$ cat src/rtl/fir_sched_pkg.sv
// Shared types for the three-lane FIR scheduler: sample/result widths, group layout, lane masks.
package fir_sched_pkg;

   localparam int LANES = 3;

   typedef logic signed [15:0] sample_t;
   typedef logic signed [63:0] acc_t;
   typedef acc_t               group_t [LANES];
   typedef logic [1:0]         lane_idx_t;
   typedef logic [LANES-1:0]   lane_mask_t;

   localparam lane_mask_t FULL_MASK = '1;

   // Valid lanes are always packed from lane 0 upward, so the highest set bit ends the group.
   function automatic lane_idx_t last_lane(input lane_mask_t m);
      if (m[2]) return 2'd2;
      if (m[1]) return 2'd1;
      return 2'd0;
   endfunction

endpackage

$ cat src/rtl/fir_sched_group_fifo.sv
// Synchronous FIFO of finished result groups plus their lane masks; the caller guarantees no overflow.
module fir_sched_group_fifo
   import fir_sched_pkg::*;
#(
   parameter int DEPTH = 4
) (
   input  logic                   clk_i,
   input  logic                   rst_i,
   input  logic                   push_i,
   input  acc_t                   push_data_i [LANES],
   input  lane_mask_t             push_mask_i,
   input  logic                   pop_i,
   output acc_t                   head_o [LANES],
   output lane_mask_t             head_mask_o,
   output logic [$clog2(DEPTH):0] count_o
);

   localparam int AW = $clog2(DEPTH);

   group_t              mem_q      [DEPTH];
   lane_mask_t          mask_mem_q [DEPTH];
   logic [AW-1:0]       wr_q, rd_q;
   logic [AW:0]         cnt_q;

   always_ff @(posedge clk_i) begin
      if (rst_i) begin
         wr_q  <= '0;
         rd_q  <= '0;
         cnt_q <= '0;
      end else begin
         if (push_i) wr_q <= wr_q + 1'b1;
         if (pop_i)  rd_q <= rd_q + 1'b1;
         case ({push_i, pop_i})
            2'b10:   cnt_q <= cnt_q + 1'b1;
            2'b01:   cnt_q <= cnt_q - 1'b1;
            default: cnt_q <= cnt_q;
         endcase
      end
   end

   always_ff @(posedge clk_i) begin
      if (push_i) begin
         mem_q[wr_q]      <= push_data_i;
         mask_mem_q[wr_q] <= push_mask_i;
      end
   end

   assign head_o      = mem_q[rd_q];
   assign head_mask_o = mask_mem_q[rd_q];
   assign count_o     = cnt_q;

endmodule

$ cat src/rtl/fir_lane_scheduler.sv
// Packs a serial sample stream into 3-lane groups for the FIR bank and re-serializes results in order.
// Optional partial-group flush is built when FIR_SCHED_FLUSH_EN is defined.
module fir_lane_scheduler
   import fir_sched_pkg::*;
#(
   parameter int LAT   = 4,
   parameter int DEPTH = 4
) (
   input  logic    clk,
   input  logic    rst,
   input  logic    s_valid,
   output logic    s_ready,
   input  sample_t s_data,
   output sample_t lane_din  [LANES],
   input  acc_t    lane_dout [LANES],
   output logic    m_valid,
   input  logic    m_ready,
   output acc_t    m_data
`ifdef FIR_SCHED_FLUSH_EN
   ,
   input  logic    flush
`endif
);

   localparam int CW = $clog2(DEPTH) + 1;

   lane_idx_t     idx_q, idx_d, sidx_q, sidx_d;
   sample_t       pack_q [2];
   sample_t       pack_d [2];
   sample_t       issue_data [LANES];
   logic          accept, issue, credit_ok;
   logic [LAT:0]  tag_q;
   lane_mask_t    issue_mask, retire_mask;
   logic [CW-1:0] fifo_cnt;
   acc_t          head [LANES];
   lane_mask_t    head_mask;
   logic          fire, last, pop;
   int unsigned   inflight;

   // Packer and credit: tag_q[LAT] is the group whose results sit on lane_dout this cycle.
   always_comb begin
      inflight   = $countones(tag_q);
      credit_ok  = (inflight + 32'(fifo_cnt)) < 32'(DEPTH);
      s_ready    = (idx_q != 2'd2) || credit_ok;
      accept     = s_valid && s_ready;
      issue      = 1'b0;
      issue_mask = FULL_MASK;
      issue_data = '{default: '0};
      idx_d      = idx_q;
      pack_d     = pack_q;
      if (accept) begin
         if (idx_q == 2'd2) begin
            issue         = 1'b1;
            issue_data[0] = pack_q[0];
            issue_data[1] = pack_q[1];
            issue_data[2] = s_data;
            idx_d         = 2'd0;
         end else begin
            pack_d[idx_q[0]] = s_data;
            idx_d            = idx_q + 2'd1;
         end
      end
`ifdef FIR_SCHED_FLUSH_EN
      // A partial group still consumes a credit, so a flush without credit waits.
      if (flush && !issue && (idx_d != 2'd0) && credit_ok) begin
         issue         = 1'b1;
         issue_data[0] = pack_d[0];
         issue_data[1] = (idx_d == 2'd2) ? pack_d[1] : '0;
         issue_mask    = (idx_d == 2'd2) ? 3'b011 : 3'b001;
         idx_d         = 2'd0;
      end
`endif
   end

   always_ff @(posedge clk) begin
      if (rst) begin
         idx_q  <= '0;
         sidx_q <= '0;
         tag_q  <= '0;
         for (int l = 0; l < LANES; l++) lane_din[l] <= '0;
      end else begin
         idx_q  <= idx_d;
         sidx_q <= sidx_d;
         tag_q  <= {tag_q[LAT-1:0], issue};
         for (int l = 0; l < LANES; l++) lane_din[l] <= issue ? issue_data[l] : '0;
      end
   end

   always_ff @(posedge clk) begin
      pack_q <= pack_d;
   end

`ifdef FIR_SCHED_FLUSH_EN
   lane_mask_t mask_q [LAT+1];

   always_ff @(posedge clk) begin
      mask_q[0] <= issue_mask;
      for (int k = 1; k <= LAT; k++) mask_q[k] <= mask_q[k-1];
   end

   assign retire_mask = mask_q[LAT];
`else
   assign retire_mask = FULL_MASK;
`endif

   fir_sched_group_fifo #(.DEPTH(DEPTH)) u_fifo (
      .clk_i       (clk),
      .rst_i       (rst),
      .push_i      (tag_q[LAT]),
      .push_data_i (lane_dout),
      .push_mask_i (retire_mask),
      .pop_i       (pop),
      .head_o      (head),
      .head_mask_o (head_mask),
      .count_o     (fifo_cnt)
   );

   // Serializer: walk the valid lanes of the head group, pop after the last one.
   always_comb begin
      m_valid = (fifo_cnt != '0);
      fire    = m_valid && m_ready;
      last    = (sidx_q == last_lane(head_mask));
      pop     = fire && last;
      sidx_d  = sidx_q;
      if (fire) sidx_d = last ? 2'd0 : sidx_q + 2'd1;
      m_data  = m_valid ? head[sidx_q] : '0;
   end

endmodule

$ cat config.mk
export PLATFORM = ihp-sg13g2
export DESIGN_NAME = fir_lane_scheduler
export DESIGN_NICKNAME = d
export VERILOG_FILES = /design/src/rtl/fir_sched_pkg.sv /design/src/rtl/fir_sched_group_fifo.sv /design/src/rtl/fir_lane_scheduler.sv
export SDC_FILE = /design/constraint.sdc
export NUM_CORES = 1
export LEC_CHECK = 0
export BUFFER_PORTS_ARGS = -buffer_cell sg13g2_buf_2
export CAP_MARGIN = 40
export CORE_MARGIN = 18
export CORE_UTILIZATION = 30
export DETAILED_ROUTE_END_ITERATION = 6
export PLACE_DENSITY = 0.58
export SLEW_MARGIN = 20
export SYNTH_ARGS = -nofsm -noshare
export SYNTH_HDL_FRONTEND = slang
export SYNTH_SLANG_ARGS = --single-unit
$ cat constraint.sdc
create_clock -name clk -period 1.5 [get_ports clk]
set_input_delay 0.375 -clock clk [delete_from_list [all_inputs] [get_ports clk]]
set_output_delay 0.375 -clock clk [all_outputs]
set_load 0.01 [all_outputs]
==> results.toml <==
[outcome]
status = "complete, but fails checks"
violations = "fanout limit, setup timing"

[pwr]
power_density_nw_per_um2 = 597
leakage_nw = 9550
power_mw = 54.3
peakVddDrop_uv = 12400

[worst_setup_path]
worstSetupPathType = "flop to output port"
cp_cell_sequence = "buf_16 -> buf_16 -> buf_2 -> buf_8 -> mux4_1 -> mux2_2 -> nor2_2 -> nor3_2 -> buf_2"
arrival_ps = 1570
critPathSlowestCell = "mux4_1"
required_ps = 1120
path_buf_inv = 5
start_kind = "flop"
path_delay_family = "buffers and inverters"
cp_slowest_stage_delay_ps = 220
cp_max_fo = 8
worstSetupEndpointType = "output port"

[yosys]
ys_types = 28
syn-cell-area_um2 = 70400
synthFlopType = "dfrbpq_1"
yosys-top-cells-count = "dfrbpq_1 (866), mux2_1 (865), mux4_1 (192)"
synth_area_leaders = "dfrbpq_1 (60%), mux2_1 (22%), mux4_1 (10%)"
postSynthCellCount = 2427
synth_warnings = 1
syn_area_per_cell_um2 = 29.0
yosys.area.top_type = "dfrbpq_1"
seq_area_frac_synth_pct = 60.3
synth-seq-cells = 866
synth_top_cell_area_share_pct = 60.3
synth_most_common_cell = "dfrbpq_1"

[floorplanning]
dieHeight_um = 520
io_pins = 326
taps = 0
fp.dieW_um = 520
start_util_pct = 30.3
row_count = 127
core-area_um2 = 232000
dieArea_um2 = 271000

[clocking]
clock_latency_ps = 370
clk_pin_slew_ps = 30
numCtsBuffers = 126
cts_tree = "done"
htree_levels = 4
hold_buffers = 0
clk_root_buffer_cell = "buf_16"
clock_path_buffers = 3
clock-sinks = 866

[final_layout]
final_util_pct = 39.2
drive_gt1_share_pct = 23.2
layout-area-overhead-vs-synth_pct = 29.3
nets = 4180

[global_route]
grt_max_degree = 17
grt_pass1_wl_mm = 212
grt_overflow = 0
grt_use_total_pct = 6.92
antenna_found_initial = 11
grt_pass1_vias = 25800

[flow_run]
cap_violations = 0

[timing]
drv_slew = 0
period_minus_slack_ps = 1940
worst_slack_ps = -443
slew_headroom_pct = 88.1
setup_viol = 65
rsz0062_at_grt = "yes"
timing.fmax_mhz = 515
fin_crit_sh_pct = 130
hold_slack_ps = 149
drv_fanout = 1
finClkSkew_ps = 16.3
final_hold_viol_count = 0
tightest_slew_ps = 300

[place]
io_buffer_count = 325
gp_congestion = 0.518
dp_hpwl_mm = 114

[routing]
drc_errors = 0
detail_route.vias_per_cell = 5.64
wl_mm = 147
post_drt_wl_per_cell_um = 37.0
vias = 22400
drt_iter0_drc = 752
first_pass_iters = 4
ant_nets = 0

[worst_hold_path]
min_path_type = "primary input to flop"
[sequential cells by signal, summed over array words and instances, names as in the netlist, named ones only]
signal          flops
u_fifo.rd_q         2
idx_q               2
pack_q             32
tag_q               5
sidx_q              2
u_fifo.count_o      3
u_fifo.mem_q      768
u_fifo.wr_q         2
lane_din           48
[per-stage QoR]
stage	setup WS, ps	setup TNS [ps]	std cells	cell area (um^2)
2_1_floorplan	112	0	3292	76700
3_3_place_gp	-369	-11320	3813	82600
3_5_place_dp	-351	-21780	3815	82600
4_1_cts	-600	-34360	3960	90500
5_1_grt	-657	-38840	3970	91000
6_report	-443	-24340	3972	91000
[cells in the final DEF, fill, tap and decap left out, types with 6 or more instances in the layout]
| master | Yosys | routed |
|---|---|---|
| a21oi_2 | 0 | 21 |
| tiehi | 1 | 866 |
| nor3_1 | 69 | 6 |
| mux2_2 | 0 | 37 |
| dfrbpq_1 | 866 | 859 |
| nor2_2 | 0 | 62 |
| nor3_2 | 2 | 65 |
| mux2_1 | 865 | 828 |
| nor2_1 | 81 | 19 |
| buf_1 | 42 | 140 |
| and2_1 | 49 | 49 |
| buf_2 | 96 | 405 |
| buf_16 | 2 | 171 |
| buf_8 | 26 | 111 |
| buf_4 | 22 | 39 |
| mux4_1 | 192 | 192 |
| a21oi_1 | 71 | 50 |
| inv_1 | 10 | 8 |
| dfrbpq_2 | 0 | 7 |
[logic make-up after synthesis]
group                  after synthesis  synth area share (%)
AO/OA/AOI/OAI                       80                  1.05
XOR/XNOR                             9                 0.186
buffers and inverters              198                  3.20
flip-flops                         866                  60.3
multiplexers                      1057                  32.7
other                                1                0.0103
AND/OR/NAND/NOR                    216                  2.60
[worst register-to-register path: stages, from the launching register on]
cell      delay (ps)
dfrbpq_1         250
buf_8            130
buf_8            100
buf_2            120
nand2b_1         100
nor3_2           210
nand2_1          120
xor2_1           110
nor2_1            90
[report_power, final]
group / total [mW] / switching, mW / internal (mW)
Clock: 19.5 / 6.96 / 12.6
Combinational: 1.85 / 0.800 / 1.04
Sequential: 32.9 / 0.436 / 32.5
Total: 54.3 / 8.20 / 46.1
[routing by layer]
layer	vias to the layer above	track usage [%]	routed length [um]
Metal5	-	0	129
Metal1	12100	-	-
Metal4	18	0.0518	1100
Metal3	103	12.3	71000
Metal2	10200	15.6	74700
[layout make-up]
cell class / count / area [um^2]
Antenna cell: 2 / 10.9
Clock buffer: 130 / 5900
Fill cell: 13600 / 141000
Inverter: 10 / 68.9
Multi-Input combinational cell: 1362 / 26600
Sequential cell: 866 / 42400
Tie cell: 866 / 6290
Timing Repair Buffer: 736 / 9730
[final timing paths]
path	from	depth (start not counted)	slack [ps]	to
worst max-delay path	flop	9	-440	m_data[58]
worst min-delay path	rst	2	150	idx_q[1]
worst max register to register	sidx_q[1]	8	140	u_fifo.rd_q[1]
worst min register to register	pack_q[22]	1	260	lane_din[38]
[timing repair]
action / 4_1_cts / 5_1_grt
setup endpoints to repair: 135 / 210
setup buffers: 26 / 16
pin swaps: 64 / 47
resized for setup: 270 / 53
Note: power is estimated with default switching activity, not from simulation.
